--- config.mk ---
export PLATFORM = ihp-sg13g2
export DESIGN_NAME = serial_pattern_source_flat
export DESIGN_NICKNAME = d
export VERILOG_FILES = /design/src/rtl/serial_pattern_source_if.sv /design/src/rtl/serial_pattern_source.sv /design/src/flat_wrapper.sv
export SDC_FILE = /design/constraint.sdc
export NUM_CORES = 1
export LEC_CHECK = 0
export BUFFER_PORTS_ARGS = -buffer_cell sg13g2_buf_2
export CORE_AREA = 30 30 93 96
export CTS_BUF_LIST = sg13g2_buf_8
export DETAILED_ROUTE_END_ITERATION = 8
export DIE_AREA = 0 0 123 126
export SETUP_SLACK_MARGIN = 0.3
export SLEW_MARGIN = 10
export SYNTH_ARGS = -nofsm -noshare
export SYNTH_HDL_FRONTEND = slang
export SYNTH_SLANG_ARGS = --single-unit
--- constraint.sdc ---
create_clock -name CLK -period 1.3 [get_ports CLK]
set_input_delay 0.26 -clock CLK [delete_from_list [all_inputs] [get_ports CLK]]
set_output_delay 0.26 -clock CLK [all_outputs]
set_load 0.03 [all_outputs]
--- src/rtl/serial_pattern_source_if.sv ---
// rtl/serial_pattern_source_if.sv - load-side valid/ready handshake for serial_pattern_source
interface serial_pattern_source_if #(
  parameter int WIDTH = 8
);
  logic [WIDTH-1:0] Load_Data;
  logic             Load_Valid;
  logic             Load_Ready;

  modport master (output Load_Data, output Load_Valid, input Load_Ready);
  modport slave  (input Load_Data, input Load_Valid, output Load_Ready);
endinterface

--- src/rtl/serial_pattern_source.sv ---
// rtl/serial_pattern_source.sv - MSB-first parallel-to-serial source with idle level and gap; SER_PARITY_EN appends an even-parity bit
module serial_pattern_source #(
  parameter int WIDTH      = 8,
  parameter bit IDLE_LEVEL = 1'b1,
  parameter int GAP_CYCLES = 0,
  localparam int CW        = $clog2(WIDTH + 1)
) (
  input  logic                   CLK,
  input  logic                   Reset,
  serial_pattern_source_if.slave load,
  output logic                   Serial_Out,
  output logic                   Serial_Valid,
  output logic                   Busy,
  output logic [CW-1:0]          Bit_Count
);

`ifdef SER_PARITY_EN
  typedef enum logic [1:0] {S_IDLE, S_SHIFT, S_GAP, S_PARITY} state_t;
`else
  typedef enum logic [1:0] {S_IDLE, S_SHIFT, S_GAP} state_t;
`endif

  localparam logic [CW-1:0] LAST_CNT = CW'(WIDTH - 1);
  localparam logic [7:0]    GAP_LAST = (GAP_CYCLES > 0) ? 8'(GAP_CYCLES - 1) : 8'd0;

  state_t           state_q;
  logic [WIDTH-1:0] shift_q;
  logic [7:0]       gap_q;
  logic             out_q;
  logic             valid_q;
  logic             busy_q;
  logic [CW-1:0]    cnt_q;
`ifdef SER_PARITY_EN
  logic             parity_q;
`endif

  logic last_bit;
  logic word_end;
  logic ready;
  logic accept;

  assign last_bit = (state_q == S_SHIFT) && (cnt_q == LAST_CNT);
`ifdef SER_PARITY_EN
  assign word_end = (state_q == S_PARITY);
`else
  assign word_end = last_bit;
`endif
  // The back-to-back window is the final serial cycle, only when no gap follows.
  assign ready  = (state_q == S_IDLE) || (word_end && (GAP_CYCLES == 0));
  assign accept = load.Load_Valid && ready;

  assign load.Load_Ready = ready;
  assign Serial_Out      = out_q;
  assign Serial_Valid    = valid_q;
  assign Busy            = busy_q;
  assign Bit_Count       = cnt_q;

  always_ff @(posedge CLK) begin
    if (Reset) begin
      state_q  <= S_IDLE;
      shift_q  <= '0;
      gap_q    <= '0;
      out_q    <= IDLE_LEVEL;
      valid_q  <= 1'b0;
      busy_q   <= 1'b0;
      cnt_q    <= '0;
`ifdef SER_PARITY_EN
      parity_q <= 1'b0;
`endif
    end else if (accept) begin
      state_q  <= S_SHIFT;
      shift_q  <= load.Load_Data;
      out_q    <= load.Load_Data[WIDTH-1];
      valid_q  <= 1'b1;
      busy_q   <= 1'b1;
      cnt_q    <= '0;
`ifdef SER_PARITY_EN
      parity_q <= ^load.Load_Data;
`endif
    end else if (word_end) begin
      out_q   <= IDLE_LEVEL;
      valid_q <= 1'b0;
      cnt_q   <= '0;
      if (GAP_CYCLES > 0) begin
        state_q <= S_GAP;
        gap_q   <= GAP_LAST;
        busy_q  <= 1'b1;
      end else begin
        state_q <= S_IDLE;
        busy_q  <= 1'b0;
      end
`ifdef SER_PARITY_EN
    end else if (last_bit) begin
      state_q <= S_PARITY;
      out_q   <= parity_q;
      cnt_q   <= CW'(WIDTH);
`endif
    end else begin
      case (state_q)
        S_SHIFT: begin
          // shift_q still holds the bit on Serial_Out in its MSB.
          shift_q <= shift_q << 1;
          out_q   <= shift_q[WIDTH-2];
          cnt_q   <= cnt_q + CW'(1);
        end
        S_GAP: begin
          if (gap_q == 8'd0) begin
            state_q <= S_IDLE;
            busy_q  <= 1'b0;
          end else begin
            gap_q <= gap_q - 8'd1;
          end
        end
        default: ;
      endcase
    end
  end

endmodule

--- src/flat_wrapper.sv ---
// flat-port wrapper written by rule: the top's interface ports become plain ports
module serial_pattern_source_flat 
#(
  parameter int WIDTH      = 8,
  parameter bit IDLE_LEVEL = 1'b1,
  parameter int GAP_CYCLES = 0,
  localparam int CW        = $clog2(WIDTH + 1)
)
  (CLK, Reset, Serial_Out, Serial_Valid, Busy, Bit_Count, load_Load_Data, load_Load_Valid, load_Load_Ready);
  serial_pattern_source_if #(.WIDTH(WIDTH)) load_i ();
  input  logic CLK;
  input  logic Reset;
  output logic Serial_Out;
  output logic Serial_Valid;
  output logic Busy;
  output logic [CW-1:0] Bit_Count;
  input wire logic [$bits(load_i.Load_Data)-1:0] load_Load_Data;
  input wire logic [$bits(load_i.Load_Valid)-1:0] load_Load_Valid;
  output wire logic [$bits(load_i.Load_Ready)-1:0] load_Load_Ready;
  assign load_i.Load_Data = load_Load_Data;
  assign load_i.Load_Valid = load_Load_Valid;
  assign load_Load_Ready = load_i.Load_Ready;
  serial_pattern_source #(.WIDTH(WIDTH), .IDLE_LEVEL(IDLE_LEVEL), .GAP_CYCLES(GAP_CYCLES)) u_core (.CLK(CLK), .Reset(Reset), .load(load_i), .Serial_Out(Serial_Out), .Serial_Valid(Serial_Valid), .Busy(Busy), .Bit_Count(Bit_Count));
endmodule
[Word level (Yosys, flattened, before mapping)]
Index checks and enable logic that the tools add are counted.
Storage, ports and cells
  register bits: 15
  bits in latches: 0
  memory bits (writable): 0
  ROM bits: 0
  input bits: 11
  output and inout bits: 8
  memories kept: 0
Cells by class
  $add $sub $neg: 1
  multipliers: 0
  div/mod/pow operators: 0
  $lt $le $gt $ge: 0
  equal/unequal tests: 2
  shifts and indexed selects: 0
  multiplexer cells: 10
  bitwise gates (word level): 0
  reduce and logical (&&, ||, !) cells: 10
Operators with widths (number)
  two-way mux 7 bit: 3
  two-way mux 1 bit: 7
  nonzero test 3 bit: 2
  adder 4 x 1 -> 4 bit, second input constant: 1
  == test 4 x 3 -> 1 bit, second input constant: 1
  nonzero test 2 bit: 2
  OR reduction 3 bit: 1
  logical AND 1 bit: 2
  logical NOT 2 bit: 1
  inequality test 2 bit, second input constant: 1
  AND reduction 2 bit: 1
  logical OR 1 bit: 1

[Longest topological paths before layout]
Gate-level depths: netlist of the first run.
  word-level depth: 6
  mapped depth: 4
  mapped depth without buffers: 4

[Worst setup path before layout of the first run]
No wires, ideal clock.
  path kind: reg2out
  from: register u_core.cnt_q[0] (netlist: u_core.Bit_Count[0])
  to: output load_Load_Ready
  data arrival time: 0.698 ns
  required time: 1.040 ns
  path slack: 0.342 ns
  cell stages (with the launch flop): 4
  buffers on the path: 0
  cells stage by stage: dfrbpq_1 and2_2 a21oi_2 inv_2
Between the ends
  longest elaborated chain between the ends: 3
RTL lines
  start, declared: RTL line serial_pattern_source.sv:32  | logic [CW-1:0] cnt_q;
  start signal, assigned: RTL line serial_pattern_source.sv:104  | cnt_q <= cnt_q + CW'(1);
  == test 4 x 3 -> 1 bit: RTL line serial_pattern_source.sv:42  | assign last_bit = (state_q == S_SHIFT) && (cnt_q == LAST_CNT);
  logical AND 1 bit: RTL line serial_pattern_source.sv:42
  logical OR 1 bit: RTL line serial_pattern_source.sv:49  | assign ready = (state_q == S_IDLE) || (word_end && (GAP_CYCLES == 0));
  end, declared: RTL line flat_wrapper.sv:19  | output wire logic [$bits(load_i.Load_Ready)-1:0] load_Load_Ready;
Every way passes these cells.

[Final worst setup path of the first run]
Ends and elaborated chain as after synthesis.

==> flow_metrics.env, run 1 <==
export IMPL_status="complete, no violations"
export IMPL_avgSynthCellArea_um2=16.1
export IMPL_start_util=0.333
export IMPL_ys_ff_latch=13
export IMPL_synthDistinctLibCells=25
export IMPL_total_leakage_power_nw=149
export IMPL_grt_max_degree=9
export IMPL_diodes=0
export IMPL_final_util=0.421
export IMPL_critPathMaxFanout=7
export IMPL_tapCellCount=0
export IMPL_path_class="flop to primary output"
export IMPL_nFillCells=265
export IMPL_wl_mm=2.52
export IMPL_syn_area_um2=1330
export IMPL_pwr_share_clk=0.289
export IMPL_io_pins=19
export IMPL_powerDensity_nw_per_um2=561
export IMPL_worst_slack_ns=0.338
export IMPL_dieArea_um2=15500
export IMPL_switchingPower_mw=0.162
export IMPL_pwr_share_seq=0.607
export IMPL_seq_area_frac_synth=0.478
export IMPL_max_stage_delay_ns=0.22
export IMPL_cap_violations=0
export IMPL_crit_arrival_ns=0.70
export IMPL_path_clk_slew_ns=0.03
export IMPL_power_frac_comb=0.105
export IMPL_clock_path_buffers=2
export IMPL_final_antenna_net_count=0
export IMPL_vias=608
export IMPL_crit_family="flip-flops"
export IMPL_finalSetupViolCount=0
export IMPL_insertion_delay_ns=0.13
export IMPL_io_buffers=18
export IMPL_fp_dieH_um=126
export IMPL_slew_headroom=0.925
export IMPL_drt_iter0_drc=32
export IMPL_ys_warn_count=1
export IMPL_cts_root_buf="buf_8"
export IMPL_hold_viol_final=0
export IMPL_r2r_end="u_core.shift_q[2]"
export IMPL_cts_sinks=13
export IMPL_min_path_type="input pin to flop"
export IMPL_cts_tree="built"
export IMPL_vias_per_cell=5.07
export IMPL_grt_overflow=0
export IMPL_dpl_hpwl_mm=2.08
export IMPL_path_buf_inv=2
export IMPL_finalSetupTns_ns=0
export IMPL_reg2reg_from="u_core.Bit_Count[0]"
export IMPL_holdWs_ns=0.279
export IMPL_min_delay_start="Reset"
export IMPL_r2r_slack_ns=0.36
export IMPL_slew_violations=0
export IMPL_reg2reg_depth=4
export IMPL_whs_path_depth=2
export IMPL_dp_slack_ns=0.317
export IMPL_drcViolationCount=0
export IMPL_grt_pass1_wl_mm=3.77
export IMPL_slowest_stage="dfrbpq_2"
export IMPL_cts_buffers=3
export IMPL_grt_pass1_vias=608
export IMPL_ir_drop_mv=2.55
export IMPL_rsz0062_at_grt="true"
export IMPL_drv_fanout=0
export IMPL_cts_hold_buffers=0
export IMPL_final_layout_size_suffix_gt1_frac=0.250
export IMPL_fin_crit_sh=0.740
export IMPL_final_net_count=132
export IMPL_fin_skew_ns=0.00163
export IMPL_start_kind="flop"
export IMPL_num_rows=17
export IMPL_htree_levels=1
export IMPL_cp_cell_sequence="and2_2 -> a21oi_2 -> inv_2 -> buf_2"
export IMPL_worst_setup_path_end_kind="primary output"
export IMPL_min_to="u_core.Bit_Count[2]"
export IMPL_antenna_found_initial=0
export IMPL_track_usage=0.0222
export IMPL_instances_no_fill=120
export IMPL_area_delta_synth_final_pct=26.5
export IMPL_firstDrtPassIters=4
export IMPL_max_freq_mhz=1040
export IMPL_worst_slew_pin_slew_ns=0.187
export IMPL_sw_frac_of_total=0.171
export IMPL_dp_cells=115
export IMPL_internal_power_mw=0.784
export IMPL_wl_per_cell_um=21.0
export IMPL_die_w_um=123
export IMPL_required_ns=1.04
export IMPL_core_um2=4010
export IMPL_synth_cells=83
export IMPL_min_period_ns=0.962
export IMPL_gp_congestion=0.483
-- area by class of cell --
type / count / area (µm²) / area share
flip-flops and latches: 13 / 642 / 0.381
repair buffers: 25 / 216 / 0.128
tie cells: 13 / 94.3 / 0.0559
clock inverters: 1 / 5.44 / 0.00323
inverters: 4 / 36.3 / 0.0215
multi-input cells: 61 / 622 / 0.369
clock buffers: 3 / 70.8 / 0.0419
-- cell usage after synthesis (all sizes together) --
cell type | number | area [µm²]
a21oi | 13 | 123
dfrbpq | 13 | 637
nand2 | 9 | 65.3
nand2b | 9 | 81.6
nor2b | 8 | 76.2
mux2 | 6 | 109
buf | 4 | 30.8
inv | 4 | 36.3
and2 | 3 | 29.0
nand3 | 3 | 27.2
nor3 | 2 | 18.1
nor4 | 2 | 21.8
a221oi | 1 | 14.5
and3 | 1 | 12.7
nand3b | 1 | 12.7
nor2 | 1 | 7.26
or2 | 1 | 9.07
tiehi | 1 | 7.26
xor2 | 1 | 14.5
-- worst register-to-register path: cells and delay by family, from the launching register on --
family / cells / stage delay [ns]
DFF: 1 / 0.21
buffers and inverters: 1 / 0.20
muxes: 1 / 0.21
and+or+nand+nor: 1 / 0.11
AOI/OAI and AO/OA: 1 / 0.10
-- layer usage --
metal | GRT usage | wire length (µm) | part of all wire
Metal5 | 0 | 0 | 0
Metal4 | 0 | 31 | 0.012
Metal3 | 0.0281 | 864 | 0.34
Metal2 | 0.0657 | 1630 | 0.64
-- cells in the final DEF, fill, tap and decap left out, drive strengths merged --
cell	instances
a21oi	13
a221oi	1
and2	3
and3	1
buf	28
dfrbpq	13
inv	5
mux2	6
nand2	9
nand2b	9
nand3	3
nand3b	1
nor2	1
nor2b	8
nor3	2
nor4	2
or2	1
tiehi	13
xor2	1
-- stage by stage --
step	total power [mW]	area, µm²
finish	0.946	1690
global route	0.975	1690
CTS	0.952	1680
detailed placement	0.676	1600
global placement	0.675	1600
floorplan	0.643	1420
-- repair_timing --
action	in CTS	in global routing
resized for setup	2	2
pin swaps	1	0
gates cloned	0	0
setup buffers	1	0
endpoints found under the setup margin	1	3
-- worst max path at each step --
| stage | startpoint | to | slack [ns] | cells after the start |
|---|---|---|---|---|
| 2_1_floorplan | u_core.Bit_Count[0] | load_Load_Ready | 0.34 | 3 |
| 3_3_place_gp | u_core.Bit_Count[0] | load_Load_Ready | 0.33 | 4 |
| 3_5_place_dp | u_core.Bit_Count[0] | load_Load_Ready | 0.32 | 4 |
| 4_1_cts | u_core.Bit_Count[2] | load_Load_Ready | 0.30 | 4 |
| 5_1_grt | u_core.Bit_Count[1] | load_Load_Ready | 0.30 | 4 |
| 6_report | u_core.Bit_Count[0] | load_Load_Ready | 0.34 | 4 |
-- power by group through the flow --
stage               combinational (mW)  clock (mW)  sequential, mW
floorplan                       0.0576           0           0.585
global placement                0.0974           0           0.577
global route                     0.108       0.292           0.575
finish                          0.0990       0.273           0.574
detailed placement              0.0986           0           0.578
CTS                             0.0998       0.278           0.574
-- state kept, by name (all words and copies together) (netlist names) --
signal,cells
u_core.shift_q,7
u_core.Bit_Count,4
u_core.Busy,1
u_core.Serial_Out,1
-- cells by family after synthesis --
group / synth area share
and+or+nand+nor: 0.271
AOI/OAI and AO/OA: 0.103
DFF: 0.478
buffers and inverters: 0.0503
muxes: 0.0816
xor gates and xnor gates: 0.0109
other: 0.00544
(Power assumes the default switching activity.)
==> inputs of run 2 (changes only) <==
Settings changed: ABC_AREA set to 1.
Clock period 1.3 ns to 0.85 ns, I/O delays scaled along.
==> run 2 against run 1 <==
Effect of this change:
- the flow now finishes with violations (negative setup slack)
- first-iteration DRC count down 31%
- sequential share of layout area down 7.1 points
- synthesized cell count up 2.4%
- worst setup slack worse by 0.37 ns
- combinational power up 130%
- wire length up 15%
- register-to-register slack worse by 0.38 ns
- die area unchanged
- global-route usage up 0.46 points
- hold slack worse by 0.095 ns
- via count up 13%
- non-clock buffer count up 18
- critical endpoint unchanged
==> flow_metrics.env, run 2 <==
export IMPL_vias_per_cell=4.87
export IMPL_insertion_delay_ns=0.13
export IMPL_cts_tree="built"
export IMPL_cap_violations=0
export IMPL_slew_headroom=0.944
export IMPL_top_register="u_core.shift_q"
export IMPL_antenna_found_initial=0
export IMPL_final_net_count=153
export IMPL_io_buffers=18
export IMPL_hold_viol_final=0
export IMPL_synth_most_common_cell="nand3_1"
export IMPL_max_stage_delay_ns=0.18
export IMPL_worst_setup_path_end_kind="primary output"
export IMPL_path_clk_slew_ns=0.03
export IMPL_grt_overflow=0
export IMPL_track_usage=0.0268
export IMPL_worst_slack_ns=-0.0289
export IMPL_die_w_um=123
export IMPL_max_freq_mhz=1140
export IMPL_final_cell_mix="buf_8, nand3_1, buf_2"
export IMPL_ys_ff_latch=13
export IMPL_final_layout_size_suffix_gt1_frac=0.390
export IMPL_synthFlopType="dfrbpq_1"
export IMPL_path_class="flop to primary output"
export IMPL_rsz0062_at_grt="true"
export IMPL_io_pins=19
export IMPL_required_ns=0.68
export IMPL_instances_no_fill=141
export IMPL_synthTopCellsByCount="nand3_1, dfrbpq_1, nand2_1, nor2b_1, nor2_1"
export IMPL_cts_root_buf="buf_8"
export IMPL_fin_skew_ns=0.00197
export IMPL_slew_violations=0
export IMPL_fin_crit_sh=1.03
export IMPL_largest_reg_flops=7
export IMPL_syn_area_um2=1280
export IMPL_synth_area_leaders="dfrbpq_1, nand3_1, nor2b_1, nand2_1, buf_8"
export IMPL_area_delta_synth_final_pct=63.7
export IMPL_wl_per_cell_um=20.6
export IMPL_cts_buffers=3
export IMPL_synth_top_area_frac=0.498
export IMPL_final_common_cell="buf_8"
export IMPL_cp_common_cell="nand2_2"
export IMPL_htree_levels=1
export IMPL_drt_iter0_drc=22
export IMPL_dp_cells=122
export IMPL_gp_congestion=0.505
export IMPL_diodes=0
export IMPL_start_kind="flop"
export IMPL_ir_drop_mv=4.60
export IMPL_start_util=0.319
export IMPL_seq_area_frac_synth=0.498
export IMPL_powerDensity_nw_per_um2=722
export IMPL_drcViolationCount=0
export IMPL_holdWs_ns=0.184
export IMPL_num_rows=17
export IMPL_power_total_mw=1.51
export IMPL_cp_cell_sequence="nand2_2 -> inv_2 -> nand2_2 -> nand2_2 -> buf_8 -> buf_16"
export IMPL_status="complete, but fails checks"
export IMPL_avgSynthCellArea_um2=15.0
export IMPL_wl_mm=2.90
export IMPL_ys_warn_count=1
export IMPL_crit_arrival_ns=0.71
export IMPL_critPathMaxFanout=6
export IMPL_core_um2=4010
export IMPL_min_period_ns=0.879
export IMPL_worst_slew_pin_slew_ns=0.139
export IMPL_violations="negative setup slack"
export IMPL_grt_pass1_vias=719
export IMPL_synthDistinctLibCells=17
export IMPL_dieArea_um2=15500
export IMPL_grt_max_degree=9
export IMPL_placed_area_um2=1560
export IMPL_min_path_type="input pin to flop"
export IMPL_slowest_stage="dfrbpq_2"
export IMPL_postLayoutCellArea_um2=2090
export IMPL_drv_fanout=0
export IMPL_clock_path_buffers=2
export IMPL_firstDrtPassIters=4
export IMPL_cts_sinks=13
export IMPL_synth_top_area_cell="dfrbpq_1"
export IMPL_tapCellCount=0
export IMPL_dpl_hpwl_mm=2.16
export IMPL_fp_dieH_um=126
export IMPL_total_leakage_power_nw=139
export IMPL_final_antenna_net_count=0
export IMPL_finalSetupViolCount=3
export IMPL_grt_pass1_wl_mm=4.56
export IMPL_synth_cells=85
export IMPL_vias=686
[run 2: cell count changes in the layout (fill, tap and decap cells not counted), sizes merged, moves of 5 or more]
| cell | previous run | this run |
|---|---|---|
| nand3 | 3 | 14 |
| nor2b | 8 | 13 |
| nand2b | 9 | 0 |
| nand2 | 9 | 16 |
| mux2 | 6 | 0 |
| nor2 | 1 | 7 |
| a21oi | 13 | 3 |
| buf | 28 | 46 |
[run 2: what timing repair did]
action,4_1_cts,5_1_grt
setup buffers,10,5
setup endpoints to repair,21,21
gates resized for setup,31,11
pin swaps,1,3
hold buffers,0,0
[run 2: power by group]
group	switching (mW)	total, mW	internal (mW)
Sequential	0.0127	0.876	0.863
Combinational	0.102	0.231	0.129
Clock	0.142	0.406	0.264
[run 2: worst paths after layout]
| kind | startpoint | depth (start not counted) | end | slack (ns) |
|---|---|---|---|---|
| max reg2reg | u_core.Bit_Count[1] | 10 | u_core.shift_q[3] | -0.02 |
| max | u_core.Bit_Count[1] | 6 | load_Load_Ready | -0.03 |
| min | Reset | 2 | u_core.shift_q[0] | 0.18 |
| min reg2reg | u_core.shift_q[0] | 2 | u_core.shift_q[0] | 0.32 |
[run 2: kinds of logic after synthesis]
group | after synthesis | share of synthesized area
buffers and inverters | 10 | 0.0809
AO/OA/AOI/OAI | 6 | 0.0426
AND/OR/NAND/NOR | 54 | 0.362
flip-flops | 13 | 0.498
other | 1 | 0.00567
XOR/XNOR | 1 | 0.0113
[run 2: area by class of cell]
class / instances / area, µm²
clock buffers: 3 / 70.8
repair buffers: 43 / 655
fillers: 234 / 1920
inverters: 7 / 49.0
multi-input cells: 61 / 572
flip-flops and latches: 13 / 648
clock inverters: 1 / 5.44
tie cells: 13 / 94.3
[run 2: metrics by stage]
step	util	setup WS (ns)	setup TNS (ns)
6_report	0.522	-0.0289	-0.0519
5_1_grt	0.522	-0.0924	-0.728
4_1_cts	0.494	-0.0330	-0.0757
3_5_place_dp	0.390	-0.0149	-0.0310
3_3_place_gp	0.390	0.0156	0
2_1_floorplan	-	-0.0159	-0.0795
[run 2: routing by layer]
metal / track usage / vias up / wire length, µm
Metal1: - / 380 / -
Metal2: 0.0627 / 300 / 1490
Metal3: 0.0464 / 6 / 1380
Metal4: 0 / 0 / 34
Metal5: 0 / - / 0
[run 2: critical path, delay by kind of cell (launching register included)]
| family | cells | cell delay [ns] |
|---|---|---|
| buffers and inverters | 3 | 0.23 |
| DFF | 1 | 0.18 |
| and+or+nand+nor | 3 | 0.17 |
==> inputs of run 3 (changes only) <==
Settings changed: GPL_ROUTABILITY_DRIVEN set to 0, RECOVER_POWER set to 50.
==> run 3 against run 2 <==
Effect of this change:
- the flow still finishes with violations (negative setup slack)
- utilization decreased by 0.090 points
- critical endpoint unchanged
- power down 0.14%
- register-to-register slack about the same
- global-route usage is the same
- sequential cell count is the same
- highest routed layer unchanged
==> flow_metrics.env, run 3 (same netlist as run 2, synthesis figures left out) <==
export IMPL_pwr_share_seq=0.579
export IMPL_die_w_um=123
export IMPL_largest_reg_flops=7
export IMPL_wl_per_cell_um=20.6
export IMPL_status="complete, but fails checks"
export IMPL_clock_path_buffers=2
export IMPL_slew_headroom=0.944
export IMPL_slowest_stage="dfrbpq_2"
export IMPL_io_pins=19
export IMPL_final_net_count=153
export IMPL_powerDensity_nw_per_um2=723
export IMPL_grt_overflow=0
export IMPL_seq_area_um2=646
export IMPL_start_kind="flop"
export IMPL_antenna_found_initial=0
export IMPL_vias_per_cell=4.85
export IMPL_grt_pass1_vias=719
export IMPL_multiInputGateArea_um2=572
export IMPL_grt_max_degree=9
export IMPL_grt_use_metal2=0.0627
export IMPL_grt_pass1_wl_mm=4.56
export IMPL_cts_buffers=3
export IMPL_max_stage_delay_ns=0.18
export IMPL_drt_iter0_drc=24
export IMPL_worst_slack_ns=-0.0289
export IMPL_power_frac_comb=0.152
export IMPL_dp_cells=122
export IMPL_path_class="flop to primary output"
export IMPL_core_um2=4010
export IMPL_io_buffers=18
export IMPL_pwr_share_clk=0.269
export IMPL_nFillCells=236
export IMPL_crit_arrival_ns=0.71
export IMPL_wl_mm=2.90
export IMPL_worst_slew_pin_slew_ns=0.139
export IMPL_postLayoutCellArea_um2=2090
export IMPL_cp_common_cell="nand2_2"
export IMPL_htree_levels=1
export IMPL_instances_no_fill=141
export IMPL_cap_violations=0
export IMPL_internal_power_mw=1.25
export IMPL_top_register="u_core.shift_q"
export IMPL_grt_use_metal4=0
export IMPL_start_util=0.319
export IMPL_violations="negative setup slack"
export IMPL_rsz0062_at_grt="true"
export IMPL_track_usage=0.0268
export IMPL_min_path_type="input pin to flop"
export IMPL_fin_skew_ns=0.00197
export IMPL_num_rows=17
export IMPL_holdWs_ns=0.184
export IMPL_use_metal3=0.0464
export IMPL_grt_busiest_layer="Metal2"
export IMPL_required_ns=0.68
export IMPL_final_cell_mix="buf_8, nand3_1, buf_1"
export IMPL_cts_tree="built"
export IMPL_fp_dieH_um=126
export IMPL_insertion_delay_ns=0.13
export IMPL_drv_fanout=0
export IMPL_vias=684
export IMPL_dpl_hpwl_mm=2.16
export IMPL_final_common_cell="buf_8"
export IMPL_slew_violations=0
export IMPL_critPathMaxFanout=6
export IMPL_path_clk_slew_ns=0.03
export IMPL_ir_drop_mv=4.60
export IMPL_area_delta_synth_final_pct=63.4
export IMPL_finalSetupTns_ns=-0.0524
export IMPL_firstDrtPassIters=4
export IMPL_worst_setup_path_end_kind="primary output"
export IMPL_total_leakage_power_nw=138
export IMPL_dieArea_um2=15500
export IMPL_placed_area_um2=1560
export IMPL_finalSetupViolCount=3
export IMPL_tapCellCount=0
export IMPL_max_freq_mhz=1140
export IMPL_diodes=0
export IMPL_final_antenna_net_count=0
export IMPL_sw_frac_of_total=0.170
export IMPL_cts_root_buf="buf_8"
export IMPL_min_period_ns=0.879
export IMPL_final_layout_size_suffix_gt1_frac=0.376
export IMPL_cts_sinks=13
export IMPL_hold_viol_final=0
export IMPL_cp_cell_sequence="nand2_2 -> inv_2 -> nand2_2 -> nand2_2 -> buf_8 -> buf_16"
export IMPL_switchingPower_mw=0.257
export IMPL_fin_crit_sh=1.03
export IMPL_drcViolationCount=0
-- run 3: changes by cell type in the layout (fill, tap and decap cells not counted) --
cell      previous run  this run
buf_2               14        13
dfrbpq_2             6         5
buf_1               13        14
dfrbpq_1             7         8
-- run 3: final timing paths --
check / endpoint / slack, ns / depth (start not counted) / start
setup / recovery: load_Load_Ready / -0.03 / 6 / u_core.Bit_Count[1]
hold / removal: u_core.shift_q[0] / 0.18 / 2 / Reset
setup reg to reg: u_core.shift_q[3] / -0.02 / 10 / u_core.Bit_Count[1]
hold reg to reg: u_core.shift_q[0] / 0.32 / 2 / u_core.shift_q[0]
-- run 3: per-layer routing --
metal,vias up,wire (µm),part of all wire
Metal5,-,0,0
Metal4,0,34,0.012
Metal2,298,1490,0.51
Metal1,380,-,-
Metal3,6,1380,0.48
-- run 3: timing repair --
action,4_1_cts,5_1_grt
setup buffers,10,5
endpoints found under the hold margin,0,0
gates resized for setup,31,11
setup endpoints to repair,21,21
pin swaps,1,3
hold buffers,0,0
-- run 3: stage by stage --
| step | util | power, mW | worst slack (ns) |
|---|---|---|---|
| 2_1_floorplan | - | 0.973 | -0.0159 |
| 3_3_place_gp | 0.390 | 1.02 | 0.0156 |
| 3_5_place_dp | 0.390 | 1.02 | -0.0149 |
| 4_1_cts | 0.494 | 1.51 | -0.0330 |
| 5_1_grt | 0.521 | 1.57 | -0.0924 |
| 6_report | 0.521 | 1.51 | -0.0289 |
-- run 3: power groups by stage --
| stage | Sequential, mW | Clock (mW) | Combinational, mW |
|---|---|---|---|
| after CTS | 0.875 | 0.420 | 0.219 |
| final | 0.874 | 0.406 | 0.230 |
| after global placement | 0.881 | 0 | 0.137 |
| after detailed placement | 0.882 | 0 | 0.139 |
| after global routing | 0.876 | 0.446 | 0.249 |
| after floorplan | 0.888 | 0 | 0.0844 |
-- run 3: final cells by class --
cell class / instances / area share
multi-input cells: 61 / 0.273
inverters: 7 / 0.0234
tie cells: 13 / 0.0451
clock inverters: 1 / 0.00260
flip-flops and latches: 13 / 0.309
clock buffers: 3 / 0.0339
repair buffers: 43 / 0.312
-- run 3: worst max-delay path: cells and delay by family, from the launching register on --
family	cells	cell delay [ns]
AND/OR/NAND/NOR	3	0.17
flip-flops	1	0.18
buffers and inverters	3	0.23
